--- src/rtl/boot_fetch_if.sv ---
// ---------------------------------------------------------------------------
// boot_fetch_if
// Bundles the bios boot stream, the instruction-memory bus, the pipeline
// control inputs (stall/redirect) and the IF/ID register outputs of the
// boot/fetch front end.
//
// Signals:
//   boot_valid, boot_data          bios word stream (into the unit)
//   boot_ready, booting            BOOT-phase status (from the unit)
//   mem_addr, mem_wdata            memory address / write data (from the unit)
//   mem_we, mem_oe                 memory write / output enables (from the unit)
//   mem_rdata                      combinational memory read data (into the unit)
//   stall, redirect,
//   redirect_target                pipeline control (into the unit)
//   ifid_instr, ifid_pcpp,
//   ifid_valid                     IF/ID pipeline register (from the unit)
//
// Modports:
//   master  - the fetch unit itself
//   slave   - the surrounding system (bios, memory, decode stage)
// ---------------------------------------------------------------------------
interface boot_fetch_if #(
    parameter int DATA_WIDTH = 32,
    parameter int ADDR_WIDTH = 32
);
    logic                  boot_valid;
    logic [DATA_WIDTH-1:0] boot_data;
    logic                  boot_ready;
    logic                  booting;
    logic [ADDR_WIDTH-1:0] mem_addr;
    logic [DATA_WIDTH-1:0] mem_wdata;
    logic                  mem_we;
    logic                  mem_oe;
    logic [DATA_WIDTH-1:0] mem_rdata;
    logic                  stall;
    logic                  redirect;
    logic [ADDR_WIDTH-1:0] redirect_target;
    logic [DATA_WIDTH-1:0] ifid_instr;
    logic [ADDR_WIDTH-1:0] ifid_pcpp;
    logic                  ifid_valid;

    modport master (
        input  boot_valid, boot_data, mem_rdata, stall, redirect, redirect_target,
        output boot_ready, booting, mem_addr, mem_wdata, mem_we, mem_oe,
               ifid_instr, ifid_pcpp, ifid_valid
    );

    modport slave (
        output boot_valid, boot_data, mem_rdata, stall, redirect, redirect_target,
        input  boot_ready, booting, mem_addr, mem_wdata, mem_we, mem_oe,
               ifid_instr, ifid_pcpp, ifid_valid
    );
endinterface

--- src/rtl/boot_fetch_unit.sv ---
// ---------------------------------------------------------------------------
// boot_fetch_unit
// Instruction-fetch front end with two phases:
//   BOOT  - bios words are written to instruction memory at consecutive
//           addresses starting at 0, one per boot_valid cycle.
//   FETCH - the PC drives the memory address; each advancing cycle captures
//           the instruction and PC+PC_STEP into the IF/ID register.
// FETCH is terminal; only reset returns the unit to BOOT.
//
// Ports:
//   clock  - system clock, rising edge
//   reset  - asynchronous, active-low reset
//   bus    - boot_fetch_if.master (boot stream, memory bus, stall/redirect,
//            IF/ID outputs)
// ---------------------------------------------------------------------------
module boot_fetch_unit #(
    parameter int                    DATA_WIDTH = 32,
    parameter int                    ADDR_WIDTH = 32,
    parameter int                    BOOT_WORDS = 6,
    parameter logic [ADDR_WIDTH-1:0] RESET_PC   = '0,
    parameter int                    PC_STEP    = 1
) (
    input  logic          clock,
    input  logic          reset,
    boot_fetch_if.master  bus
);

    typedef enum logic {
        S_BOOT  = 1'b0,
        S_FETCH = 1'b1
    } state_t;

    // With no boot words the unit comes out of reset already fetching.
    localparam state_t                INIT_STATE = (BOOT_WORDS == 0) ? S_FETCH : S_BOOT;
    localparam logic [ADDR_WIDTH-1:0] LAST_BOOT  = ADDR_WIDTH'((BOOT_WORDS > 0) ? (BOOT_WORDS - 1) : 0);
    localparam logic [ADDR_WIDTH-1:0] STEP       = ADDR_WIDTH'(PC_STEP);

    state_t                r_state;
    logic [ADDR_WIDTH-1:0] r_boot_addr;
    logic [ADDR_WIDTH-1:0] r_pc;
    logic [DATA_WIDTH-1:0] r_ifid_instr;
    logic [ADDR_WIDTH-1:0] r_ifid_pcpp;
    logic                  r_ifid_valid;

    state_t                w_state_next;
    logic [ADDR_WIDTH-1:0] w_boot_addr_next;
    logic [ADDR_WIDTH-1:0] w_pc_next;
    logic [DATA_WIDTH-1:0] w_ifid_instr_next;
    logic [ADDR_WIDTH-1:0] w_ifid_pcpp_next;
    logic                  w_ifid_valid_next;
    logic [ADDR_WIDTH-1:0] w_pc_inc;

    // Modulo 2^ADDR_WIDTH: the all-ones PC simply wraps to zero.
    assign w_pc_inc = r_pc + STEP;

    // State register
    always_ff @(posedge clock or negedge reset) begin
        if (!reset) begin
            r_state <= INIT_STATE;
        end else begin
            r_state <= w_state_next;
        end
    end

    // Boot address, PC and IF/ID register (stage boundary IF -> ID)
    always_ff @(posedge clock or negedge reset) begin
        if (!reset) begin
            r_boot_addr  <= '0;
            r_pc         <= RESET_PC;
            r_ifid_instr <= '0;
            r_ifid_pcpp  <= '0;
            r_ifid_valid <= 1'b0;
        end else begin
            r_boot_addr  <= w_boot_addr_next;
            r_pc         <= w_pc_next;
            r_ifid_instr <= w_ifid_instr_next;
            r_ifid_pcpp  <= w_ifid_pcpp_next;
            r_ifid_valid <= w_ifid_valid_next;
        end
    end

    // Next-state and bus outputs
    always_comb begin
        w_state_next      = r_state;
        w_boot_addr_next  = r_boot_addr;
        w_pc_next         = r_pc;
        w_ifid_instr_next = r_ifid_instr;
        w_ifid_pcpp_next  = r_ifid_pcpp;
        w_ifid_valid_next = r_ifid_valid;

        bus.boot_ready = 1'b0;
        bus.booting    = 1'b0;
        bus.mem_addr   = r_pc;
        bus.mem_wdata  = '0;
        bus.mem_we     = 1'b0;
        bus.mem_oe     = 1'b0;

        case (r_state)
            S_BOOT: begin
                bus.boot_ready = 1'b1;
                bus.booting    = 1'b1;
                bus.mem_addr   = r_boot_addr;
                bus.mem_wdata  = bus.boot_data;
                bus.mem_we     = bus.boot_valid;
                // stall/redirect have no effect here; IF/ID stays cleared.
                if (bus.boot_valid) begin
                    w_boot_addr_next = r_boot_addr + 1'b1;
                    if (r_boot_addr == LAST_BOOT) begin
                        w_state_next = S_FETCH;
                    end
                end
            end
            S_FETCH: begin
                bus.mem_oe = 1'b1;
                // Redirect wins over stall: a taken branch must flush even
                // when decode is asking to hold.
                if (bus.redirect) begin
                    w_pc_next         = bus.redirect_target;
                    w_ifid_instr_next = '0;
                    w_ifid_pcpp_next  = '0;
                    w_ifid_valid_next = 1'b0;
                end else if (!bus.stall) begin
                    w_pc_next         = w_pc_inc;
                    w_ifid_instr_next = bus.mem_rdata;
                    w_ifid_pcpp_next  = w_pc_inc;
                    w_ifid_valid_next = 1'b1;
                end
            end
            default: begin
                w_state_next = INIT_STATE;
            end
        endcase
    end

    assign bus.ifid_instr = r_ifid_instr;
    assign bus.ifid_pcpp  = r_ifid_pcpp;
    assign bus.ifid_valid = r_ifid_valid;

endmodule
--- src/flat_wrapper.sv ---
// flat-port wrapper written by rule: the top's interface ports become plain ports
module boot_fetch_unit_flat 
#(
    parameter int                    DATA_WIDTH = 32,
    parameter int                    ADDR_WIDTH = 32,
    parameter int                    BOOT_WORDS = 6,
    parameter logic [ADDR_WIDTH-1:0] RESET_PC   = '0,
    parameter int                    PC_STEP    = 1
)
  (clock, reset, bus_boot_valid, bus_boot_data, bus_mem_rdata, bus_stall, bus_redirect, bus_redirect_target, bus_boot_ready, bus_booting, bus_mem_addr, bus_mem_wdata, bus_mem_we, bus_mem_oe, bus_ifid_instr, bus_ifid_pcpp, bus_ifid_valid);
  boot_fetch_if #(.DATA_WIDTH(DATA_WIDTH), .ADDR_WIDTH(ADDR_WIDTH)) bus_i ();
  input  logic clock;
  input  logic reset;
  input wire logic [$bits(bus_i.boot_valid)-1:0] bus_boot_valid;
  input wire logic [$bits(bus_i.boot_data)-1:0] bus_boot_data;
  input wire logic [$bits(bus_i.mem_rdata)-1:0] bus_mem_rdata;
  input wire logic [$bits(bus_i.stall)-1:0] bus_stall;
  input wire logic [$bits(bus_i.redirect)-1:0] bus_redirect;
  input wire logic [$bits(bus_i.redirect_target)-1:0] bus_redirect_target;
  output wire logic [$bits(bus_i.boot_ready)-1:0] bus_boot_ready;
  output wire logic [$bits(bus_i.booting)-1:0] bus_booting;
  output wire logic [$bits(bus_i.mem_addr)-1:0] bus_mem_addr;
  output wire logic [$bits(bus_i.mem_wdata)-1:0] bus_mem_wdata;
  output wire logic [$bits(bus_i.mem_we)-1:0] bus_mem_we;
  output wire logic [$bits(bus_i.mem_oe)-1:0] bus_mem_oe;
  output wire logic [$bits(bus_i.ifid_instr)-1:0] bus_ifid_instr;
  output wire logic [$bits(bus_i.ifid_pcpp)-1:0] bus_ifid_pcpp;
  output wire logic [$bits(bus_i.ifid_valid)-1:0] bus_ifid_valid;
  assign bus_i.boot_valid = bus_boot_valid;
  assign bus_i.boot_data = bus_boot_data;
  assign bus_i.mem_rdata = bus_mem_rdata;
  assign bus_i.stall = bus_stall;
  assign bus_i.redirect = bus_redirect;
  assign bus_i.redirect_target = bus_redirect_target;
  assign bus_boot_ready = bus_i.boot_ready;
  assign bus_booting = bus_i.booting;
  assign bus_mem_addr = bus_i.mem_addr;
  assign bus_mem_wdata = bus_i.mem_wdata;
  assign bus_mem_we = bus_i.mem_we;
  assign bus_mem_oe = bus_i.mem_oe;
  assign bus_ifid_instr = bus_i.ifid_instr;
  assign bus_ifid_pcpp = bus_i.ifid_pcpp;
  assign bus_ifid_valid = bus_i.ifid_valid;
  boot_fetch_unit #(.DATA_WIDTH(DATA_WIDTH), .ADDR_WIDTH(ADDR_WIDTH), .BOOT_WORDS(BOOT_WORDS), .RESET_PC(RESET_PC), .PC_STEP(PC_STEP)) u_core (.clock(clock), .reset(reset), .bus(bus_i));
endmodule
--- config.mk ---
export PLATFORM = asap7
export DESIGN_NAME = boot_fetch_unit_flat
export DESIGN_NICKNAME = d
export VERILOG_FILES = /design/src/rtl/boot_fetch_if.sv /design/src/rtl/boot_fetch_unit.sv /design/src/flat_wrapper.sv
export SDC_FILE = /design/constraint.sdc
export NUM_CORES = 1
export LEC_CHECK = 0
export ABC_AREA = 1
export BUFFER_PORTS_ARGS = -buffer_cell BUFx2_ASAP7_75t_R
export CELL_PAD_IN_SITES_DETAIL_PLACEMENT = 0
export CELL_PAD_IN_SITES_GLOBAL_PLACEMENT = 1
export CORE_UTILIZATION = 35
export CORNER = BC
export CTS_CLUSTER_DIAMETER = 30
export DETAILED_ROUTE_END_ITERATION = 8
export HOLD_SLACK_MARGIN = 6.0
export PLACE_DENSITY = 0.74
export SLEW_MARGIN = 20
export SYNTH_ARGS = -nofsm -noshare
export SYNTH_HDL_FRONTEND = slang
export SYNTH_SLANG_ARGS = --single-unit
--- constraint.sdc ---
# times in ps, capacitances in fF
create_clock -name clock -period 208 [get_ports clock]
set_input_delay 20.8 -clock clock [delete_from_list [all_inputs] [get_ports clock]]
set_output_delay 20.8 -clock clock [all_outputs]
set_load 1 [all_outputs]
--- asap7_excerpts/config.mk ---
# From asap7/config.mk (excerpt)
# The design's config.mk overrides what is set with ?=.
export DONT_USE_CELLS          = *x1p*_ASAP7* *xp*_ASAP7*
export DONT_USE_CELLS          += SDF* ICG*
export PLACE_DENSITY ?= 0.60
export MIN_ROUTING_LAYER       ?= M2
export MIN_CLK_ROUTING_LAYER   ?= M4
export MAX_ROUTING_LAYER       ?= M7
--- asap7_excerpts/tech.lef ---
# From asap7/lef/asap7_tech_1x_201209.lef (excerpt)
LAYER M1
  TYPE ROUTING ;
  DIRECTION VERTICAL ;
  PITCH 0.036 ;
  WIDTH 0.018 ;
END M1
LAYER M2
  TYPE ROUTING ;
  DIRECTION HORIZONTAL ;
  WIDTH 0.018 ;
  PITCH 0.045 0.036 ;
END M2
LAYER M3
  TYPE ROUTING ;
  DIRECTION VERTICAL ;
  PITCH 0.036 ;
  WIDTH 0.018 ;
END M3
LAYER M4
  TYPE ROUTING ;
  DIRECTION HORIZONTAL ;
  PITCH 0.048 ;
  WIDTH 0.024 ;
END M4
LAYER M5
  TYPE ROUTING ;
  DIRECTION VERTICAL ;
  PITCH 0.048 ;
  WIDTH 0.024 ;
END M5
LAYER M6
  TYPE ROUTING ;
  DIRECTION HORIZONTAL ;
  PITCH 0.064 ;
  WIDTH 0.032 ;
END M6
LAYER M7
  TYPE ROUTING ;
  DIRECTION VERTICAL ;
  PITCH 0.064 ;
  WIDTH 0.032 ;
  TYPE ROUTING ;
  DIRECTION VERTICAL ;
END M7
# From asap7/lef/asap7sc7p5t_28_R_1x_220121a.lef (excerpt)
SITE asap7sc7p5t
  CLASS CORE ;
  SIZE 0.054 BY 0.270 ;
END asap7sc7p5t
--- asap7_excerpts/setRC.tcl ---
# From asap7/setRC.tcl (excerpt)
# kohm/um and fF/um, for estimates until the routed wires are extracted.
set_layer_rc -layer M2 -resistance 4.62311E-02 -capacitance 1.84542E-01
set_layer_rc -layer M3 -resistance 3.63251E-02 -capacitance 1.53955E-01
set_layer_rc -layer M4 -resistance 2.03083E-02 -capacitance 1.89434E-01
set_layer_rc -layer M5 -resistance 1.93005E-02 -capacitance 1.71593E-01
set_layer_rc -layer M6 -resistance 1.18619E-02 -capacitance 1.76146E-01
set_layer_rc -layer M7 -resistance 1.25311E-02 -capacitance 1.47030E-01
set_wire_rc -signal -resistance 3.23151E-02 -capacitance 1.73323E-01
set_wire_rc -clock -resistance 5.13971E-02 -capacitance 1.44549E-01
--- asap7_excerpts/cells.lib ---
/* An excerpt, not the whole library; the values are those that the flow read. Cells: for some kinds
   of gate, the type with the most total area after synthesis. Some cells of the worst setup path
   after layout are included. Delay tables are given for some arcs of that path, cut to the rows and
   columns near its slews and loads. The other tables are samples, cut to their first index points.
   Units and nominal conditions, the same in each file, are given once. Other cells, attributes and
   tables are omitted. */
/* asap7/lib/NLDM/asap7sc7p5t_AO_RVT_FF_nldm_211120.lib.gz */
library (asap7sc7p5t_AO_RVT_FF_nldm_211120) {
  delay_model : table_lookup;
  capacitive_load_unit (1,ff);
  leakage_power_unit : "1pW";
  time_unit : "1ps";
  voltage_unit : "1V";
  nom_temperature : 0;
  nom_voltage : 0.77;
  operating_conditions (PVT_0P77V_0C) {
    process : 1;
    temperature : 0;
    voltage : 0.77;
  }
  lu_table_template (delay_template_7x7_x1) {
    variable_1 : input_net_transition;
    variable_2 : total_output_net_capacitance;
  }
  cell (AO21x1_ASAP7_75t_R) {
    area : 0.08748;
    pin (Y) {
      direction : output;
      function : "(A1 * A2) + (B)";
      max_capacitance : 46.08;
      timing () {
        related_pin : "A1";
        timing_sense : positive_unate;
        timing_type : combinational;
        cell_fall (delay_template_7x7_x1) {
          index_1 ("20, 40");
          index_2 ("0.72, 1.44, 2.88");
          values ( \
            "18.6259, 20.8265, 24.6215", \
            "22.8343, 25.0844, 28.9883" \
          );
        }
      }
    }
    pin (A1) {
      direction : input;
      capacitance : 0.620008;
      rise_capacitance : 0.620008;
      fall_capacitance : 0.611597;
    }
    pin (A2) {
      direction : input;
      capacitance : 0.634173;
      rise_capacitance : 0.634173;
      fall_capacitance : 0.634001;
    }
    pin (B) {
      direction : input;
      capacitance : 0.634463;
      rise_capacitance : 0.626818;
      fall_capacitance : 0.634463;
    }
  }
}
/* asap7/lib/NLDM/asap7sc7p5t_INVBUF_RVT_FF_nldm_220122.lib.gz */
library (asap7sc7p5t_INVBUF_RVT_FF_nldm_211120) {
  lu_table_template (delay_template_7x7_x1) {
    variable_1 : input_net_transition;
    variable_2 : total_output_net_capacitance;
  }
  cell (BUFx2_ASAP7_75t_R) {
    area : 0.0729;
    pin (Y) {
      direction : output;
      function : "A";
      max_capacitance : 92.16;
      timing () {
        related_pin : "A";
        timing_sense : positive_unate;
        timing_type : combinational;
        cell_fall (delay_template_7x7_x1) {
          index_1 ("10, 20");
          index_2 ("1.44, 2.88");
          values ( \
            "15.033, 17.2451", \
            "18.1586, 20.3794" \
          );
        }
      }
    }
    pin (A) {
      direction : input;
      capacitance : 0.577042;
      rise_capacitance : 0.577042;
      fall_capacitance : 0.576706;
    }
  }
  cell (BUFx4f_ASAP7_75t_R) {
    area : 0.11664;
    pin (Y) {
      direction : output;
      function : "A";
      max_capacitance : 184.32;
      timing () {
        related_pin : "A";
        timing_sense : positive_unate;
        timing_type : combinational;
        cell_fall (delay_template_7x7_x1) {
          index_1 ("10, 20");
          index_2 ("5.76, 11.52, 23.04, 46.08");
          values ( \
            "16.6978, 20.4654, 27.4395, 41.0018", \
            "19.7144, 23.497, 30.4303, 44.0261" \
          );
        }
      }
    }
    pin (A) {
      direction : input;
      capacitance : 1.08995;
      rise_capacitance : 1.08995;
      fall_capacitance : 1.08939;
    }
  }
  cell (INVx1_ASAP7_75t_R) {
    area : 0.04374;
    leakage_power () {
      value : 32.6162;
    }
    pin (Y) {
      direction : output;
      function : "!A";
      max_capacitance : 46.08;
    }
    pin (A) {
      direction : input;
      capacitance : 0.683716;
      rise_capacitance : 0.683678;
      fall_capacitance : 0.683716;
    }
  }
}
/* asap7/lib/NLDM/asap7sc7p5t_SIMPLE_RVT_FF_nldm_211120.lib.gz */
library (asap7sc7p5t_SIMPLE_RVT_FF_nldm_250407) {
  power_lut_template (power_template_7x7) {
    variable_1 : input_transition_time;
    variable_2 : total_output_net_capacitance;
  }
  cell (NOR2x1_ASAP7_75t_R) {
    area : 0.08748;
    cell_leakage_power : 45.8729;
    leakage_power () {
      value : 45.8729;
    }
    pin (Y) {
      direction : output;
      function : "(!A * !B)";
      max_capacitance : 46.08;
      internal_power () {
        related_pin : "B";
        rise_power (power_template_7x7) {
          index_1 ("5, 10");
          index_2 ("0.72, 1.44");
          values ( \
            "0.582777, 0.596245", \
            "0.567803, 0.578972" \
          );
        }
      }
    }
    pin (A) {
      direction : input;
      capacitance : 1.08944;
      rise_capacitance : 1.05275;
      fall_capacitance : 1.08944;
    }
    pin (B) {
      direction : input;
      capacitance : 1.10419;
      rise_capacitance : 1.10419;
      fall_capacitance : 1.10223;
    }
  }
}
/* asap7/lib/NLDM/asap7sc7p5t_SEQ_RVT_FF_nldm_220123.lib */
library (asap7sc7p5t_SEQ_RVT_FF_nldm_220123) {
  lu_table_template (delay_template_7x7) {
    variable_1 : input_net_transition;
    variable_2 : total_output_net_capacitance;
  }
  power_lut_template (passive_power_template_7x1) {
    variable_1 : input_transition_time;
  }
  cell (DFFASRHQNx1_ASAP7_75t_R) {
    area : 0.37908;
    leakage_power () {
      value : 190.671;
    }
    pin (QN) {
      direction : output;
      function : "IQN";
      max_capacitance : 46.08;
      timing () {
        related_pin : "CLK";
        timing_sense : non_unate;
        timing_type : rising_edge;
        cell_fall (delay_template_7x7) {
          index_1 ("5, 10, 20");
          index_2 ("0.72, 1.44");
          values ( \
            "36.5224, 40.4407", \
            "38.0546, 41.9779", \
            "40.8568, 44.7739" \
          );
        }
      }
    }
    pin (CLK) {
      direction : input;
      capacitance : 0.503152;
      rise_capacitance : 0.503152;
      fall_capacitance : 0.502958;
      internal_power () {
        when : "(!D * !RESETN * !SETN * !QN)";
        rise_power (passive_power_template_7x1) {
          index_1 ("5, 10, 20");
          values ( \
            "0.3345, 0.32966, 0.324972" \
          );
        }
      }
    }
    pin (D) {
      direction : input;
      capacitance : 0.623429;
      rise_capacitance : 0.623429;
      fall_capacitance : 0.620511;
    }
    pin (RESETN) {
      direction : input;
      capacitance : 0.802909;
      rise_capacitance : 0.802909;
      fall_capacitance : 0.800303;
    }
    pin (SETN) {
      direction : input;
      capacitance : 1.16446;
      rise_capacitance : 1.16211;
      fall_capacitance : 1.16446;
    }
    ff (IQN,IQNN) {
      clear : "!SETN";
      clocked_on : "CLK";
      next_state : "!D";
      preset : "!RESETN";
    }
  }
}
; ---- Use of the excerpt's cells after synthesis
[synth_cell_usage]
columns = cell, n, area_um2
row1 = DFFASRHQNx1, 130, 49.280
row2 = NOR2x1, 115, 10.060
row3 = INVx1, 137, 5.992
row4 = AO21x1, 54, 4.724
row5 = BUFx2, 29, 2.114
row6 = BUFx4f, 2, 0.233
row7 = other types (30), 369, 42.807
row8 = total, 836, 115.211

; ---- Worst setup path after layout, arc by arc
; With extracted wires. A load is pins plus wire; the timer also models wire resistance, so a delay can differ from the table's value at that load.
[layout_launch]
kind = reg-to-output
launch_clk_at_ps = 62.1
[layout_path_arcs]
columns = cell, pins, edge_in_out, wire_delay_in_ps, input_slew_ps, output_load_fF, arc_delay_ps, out_arrival_ps
row1 = DFFASRHQNx1, CLK -> QN, rise -> fall, 0.0, 11.8, 1.37, 42.1, 104.2
row2 = BUFx6f, A -> Y, fall -> fall, 0.1, 18.6, 15.69, 21.5, 125.7
row3 = BUFx4f, A -> Y, fall -> fall, 2.0, 18.9, 15.03, 23.7, 151.4
row4 = AO21x1, A1 -> Y, fall -> fall, 2.7, 25.6, 1.84, 22.9, 177.1
row5 = BUFx2, A -> Y, fall -> fall, 0.4, 13.2, 1.16, 15.6, 193.0
[layout_capture]
arrival_ps = 193.2
required_ps = 187.2
setup_slack_ps = -6.0

==> results by group <==
CTS
  – Clock transition at the registers of the reported paths: 12 ps
  – Source-to-sink clock delay at the later pin of the worst-skew pair: 63 ps
  – CTS H-tree lvls: 4
  – Max clock buf depth: 2
  – Clock root buffer: BUFx4_ASAP7_75t_R
  – Clk sinks: 130
  – CTS tree: built
  – Clock buffer count from CTS: 17

Placement
  – Total placed instance area: 144.5 sq um
  – Port Buf Inserts: 233
  – DPL Wire Length: 2488 um
  – Number of placed instances with taps included: 1353
  – Final Wtd Congestion: 0.5951

Final layout
  – Sequential cell area: 49.28 sq um
  – Area of combinational cells with multiple inputs: 57.36 sq um
  – Post-route non-filler standard cell count: 1653
  – Post-layout nets: 1609
  – Area growth syn-to-layout: 49.00%
  – Area of all placed cells without fillers: 171.7 sq um
  – Most frequent cells in the layout: BUFx2_ASAP7_75t_R (472), INVx1_ASAP7_75t_R (137), DFFASRHQNx1_ASAP7_75t_R (130), TIEHIx1_ASAP7_75t_R (130), NOR2x1_ASAP7_75t_R (101)
  – Layout fillers: 1692
  – Antenna diode count: 0
  – Commonest non-fill, non-tap cell in the layout: BUFx2_ASAP7_75t_R
  – Layout cell share with drive strength beyond 1: 0.4806

Setup path
  – Cells on worst reg2reg path: 9
  – Logic depth of the worst path, buffers included: 4
  – CP max stage delay: 42 ps
  – Sum of buffers and inverters on the critical path: 3
  – Crit-path slowest cell: DFFASRHQNx1_ASAP7_75t_R
  – Arrival @ worst endpoint: 193 ps
  – Max FO, Critical Path: 17
  – Worst setup path category: reg2out
  – Type of destination of the critical path: output pin
  – Startpoint type of the worst setup path: flip-flop
  – Crit-path cells: BUFx6f, BUFx4f, AO21x1, BUFx2
  – Crit-path leading delay family: buffers and inverters
  – Data required time of the critical path: 187 ps

Synth
  – Synthesis-stage register bit count: 130
  – Synthesis Warnings: 1
  – Sequential fraction of the synthesis area: 0.4277
  – Syn_area_per_cell: 0.1378 sq um
  – Count of unique library cells instantiated by Yosys: 36
  – Most used flip-flop cell after synthesis: DFFASRHQNx1_ASAP7_75t_R
  – Mapped cell area: 115.2 sq um
  – Gate count of the mapped netlist: 836
  – FFs w/ async S/R, synth: 1.000

Power and ir drop
  – Leak Pwr: 0.09076 uW
  – Relative contribution of sequential cells to total power: 0.316
  – Share of power burned in combinational logic: 0.253
  – Portion of total power attributed to the clock network: 0.431
  – Worst voltage drop across the vdd grid: 5.866 mV
  – Ratio of total power to cell area: 14340 mW/mm^2
  – Internal power summed over all cells: 1681 uW
  – Net switching fraction of the power: 0.3173
  – Net load switching power: 781.0 uW

Route
  – Via density per instance: 6.195
  – DRC violations left: 0
  – Initial detailed-routing violation count: 122
  – Routed wire length: 3397 um
  – Wirelength per Cell: 2.055 um
  – Via count: 10240
  – Detail Route Antenna Nets: 0
  – Number of detailed-route iterations in the first pass: 4

Global routing
  – Number of global-route vias before repair: 9734
  – Wire length of the first global-routing pass: 5158 um
  – Gr usage total: 0.1004
  – Pin count of the biggest net entering global routing: 46
  – Remaining global-route overflow: 0

Floorplan
  – Ports: 234
  – Horizontal extent of the die: 20.14 um
  – Initial standard-cell utilization of the core: 0.3574
  – Number of cell rows: 66
  – Area enclosed by the die boundary: 405.7 sq um
  – Core area: 322.4 sq um
  – Die extent in y: 20.14 um

Timing
  – Count of endpoints failing setup in the final report: 45
  – Final WS setup: -5.952 ps
  – Max-Slew Margin vs Limit: 0.6818
  – Period utilisation layout: 1.029
  – Worst-margin pin slew: 101.8 ps
  – Final count of pins violating max slew: 0
  – Max frequency: 4674 MHz
  – Minimum clock period after layout: 214.0 ps
  – Setup repair after global routing missed its margin: yes
  – Setup TNS Final: -108.1 ps
  – Post-route clock skew: 4.225 ps
  – Fin. Hold Viols: 0

Hold path
  – Worst min-delay path category: in2reg
  – Number of instances on the worst hold path: 5

Status
  – Result of the run: finished with violations
  – Failing checks: negative setup slack

Flow run
  – Maxcap violations: 0
[final timing paths]
check / startpoint / end / slack, ps
min reg2reg: u_core.bus.ifid_pcpp[13] / u_core.bus.ifid_pcpp[13] / 40
min: bus_redirect_target[7] / u_core.r_pc[7] / 9
max: u_core.r_state / bus_mem_addr[8] / -6
max reg2reg: u_core.r_state / u_core.r_boot_addr[28] / -3
min in group asynchronous: reset / u_core.r_pc[6] / 10
max in group asynchronous: reset / u_core.bus.ifid_pcpp[29] / 150
[power by group through the flow]
stage	combinational [uW]	clock, uW	sequential [uW]
floorplan	288	0	794
finish	622	1060	778
CTS	606	1070	777
detailed placement	496	0	791
global route	651	1090	781
global placement	495	0	791
[logic make-up after synthesis]
kind of cell,synth area share
compound gates,0.1950
xor+xnor,0.04467
buf+inv,0.08365
flops,0.4277
other cells,0.0003797
simple gates,0.2485
[cells in the mapped netlist, types with 6 or more instances]
| cell type | number | share of area |
|---|---|---|
| BUFx3_ASAP7_75t_R | 6 | 0.0046 |
| NAND3x1_ASAP7_75t_R | 9 | 0.013 |
| DFFASRHQNx1_ASAP7_75t_R | 130 | 0.43 |
| NOR2x1_ASAP7_75t_R | 115 | 0.087 |
| INVx1_ASAP7_75t_R | 137 | 0.052 |
| AO221x1_ASAP7_75t_R | 6 | 0.0076 |
| XOR2x2_ASAP7_75t_R | 29 | 0.040 |
| NAND2x1_ASAP7_75t_R | 55 | 0.042 |
| NOR2x2_ASAP7_75t_R | 7 | 0.0089 |
| BUFx2_ASAP7_75t_R | 29 | 0.018 |
| AO22x1_ASAP7_75t_R | 39 | 0.044 |
| AND3x1_ASAP7_75t_R | 23 | 0.017 |
| OAI22x1_ASAP7_75t_R | 15 | 0.019 |
| OAI21x1_ASAP7_75t_R | 33 | 0.033 |
| AND4x1_ASAP7_75t_R | 12 | 0.011 |
| AND2x2_ASAP7_75t_R | 58 | 0.044 |
| AO21x1_ASAP7_75t_R | 54 | 0.041 |
| AOI21x1_ASAP7_75t_R | 18 | 0.018 |
| AOI22x1_ASAP7_75t_R | 19 | 0.024 |
| OA21x2_ASAP7_75t_R | 6 | 0.0053 |
[cell type report]
| cell class | instances | share of cell area |
|---|---|---|
| Multi-Input combinational cell | 524 | 0.3341 |
| Sequential cell | 130 | 0.2871 |
| Timing Repair Buffer | 563 | 0.2550 |
| Inverter | 142 | 0.03703 |
| Tie cell | 130 | 0.03312 |
| Clock buffer | 23 | 0.02641 |
| Tap cell | 132 | 0.02242 |
| Clock inverter | 9 | 0.004841 |
[worst min-delay path: cells and delay by family]
kind / cells / cell delay, ps
simple gates: 1 / 11
compound gates: 1 / 15
buf+inv: 3 / 35
[registers in the layout (all words and copies together) (netlist names)]
register and cells:
u_core.bus.ifid_instr 32, u_core.r_boot_addr 32, u_core.bus.ifid_valid 1, u_core.bus.ifid_pcpp 32
u_core.r_pc 32, u_core.r_state 1
[metal layers]
layer,share of wire,GRT usage,wire [um],vias up
M7,0,0,0,-
M6,0,0,0,0
M5,0.046,0.03229,155,0
M4,0.090,0.02628,305,147
M3,0.49,0.2053,1674,630
M2,0.37,0.2268,1262,5564
M1,-,-,-,3900
[per-stage QoR]
stage | power (uW) | setup WS [ps] | hold slack, ps | utilization
global placement | 1286 | 7.044 | 33.40 | 0.4483
finish | 2462 | -5.952 | 9.263 | 0.5325
global route | 2527 | -13.09 | 6.604 | 0.5325
CTS | 2449 | -8.323 | 6.594 | 0.5248
floorplan | 1081 | 12.74 | 3.897 | -
detailed placement | 1287 | 3.739 | 34.16 | 0.4483
[repair_timing]
item                                    4_1_cts  5_1_grt
setup buffers                                 5        9
endpoints found under the hold margin       106        0
endpoints found under the setup margin       67       92
pin swaps                                     0       10
cloned                                        2        4
resized for setup                            14       34
hold buffers                                248        0
Note: power is estimated with default switching activity, not from simulation.
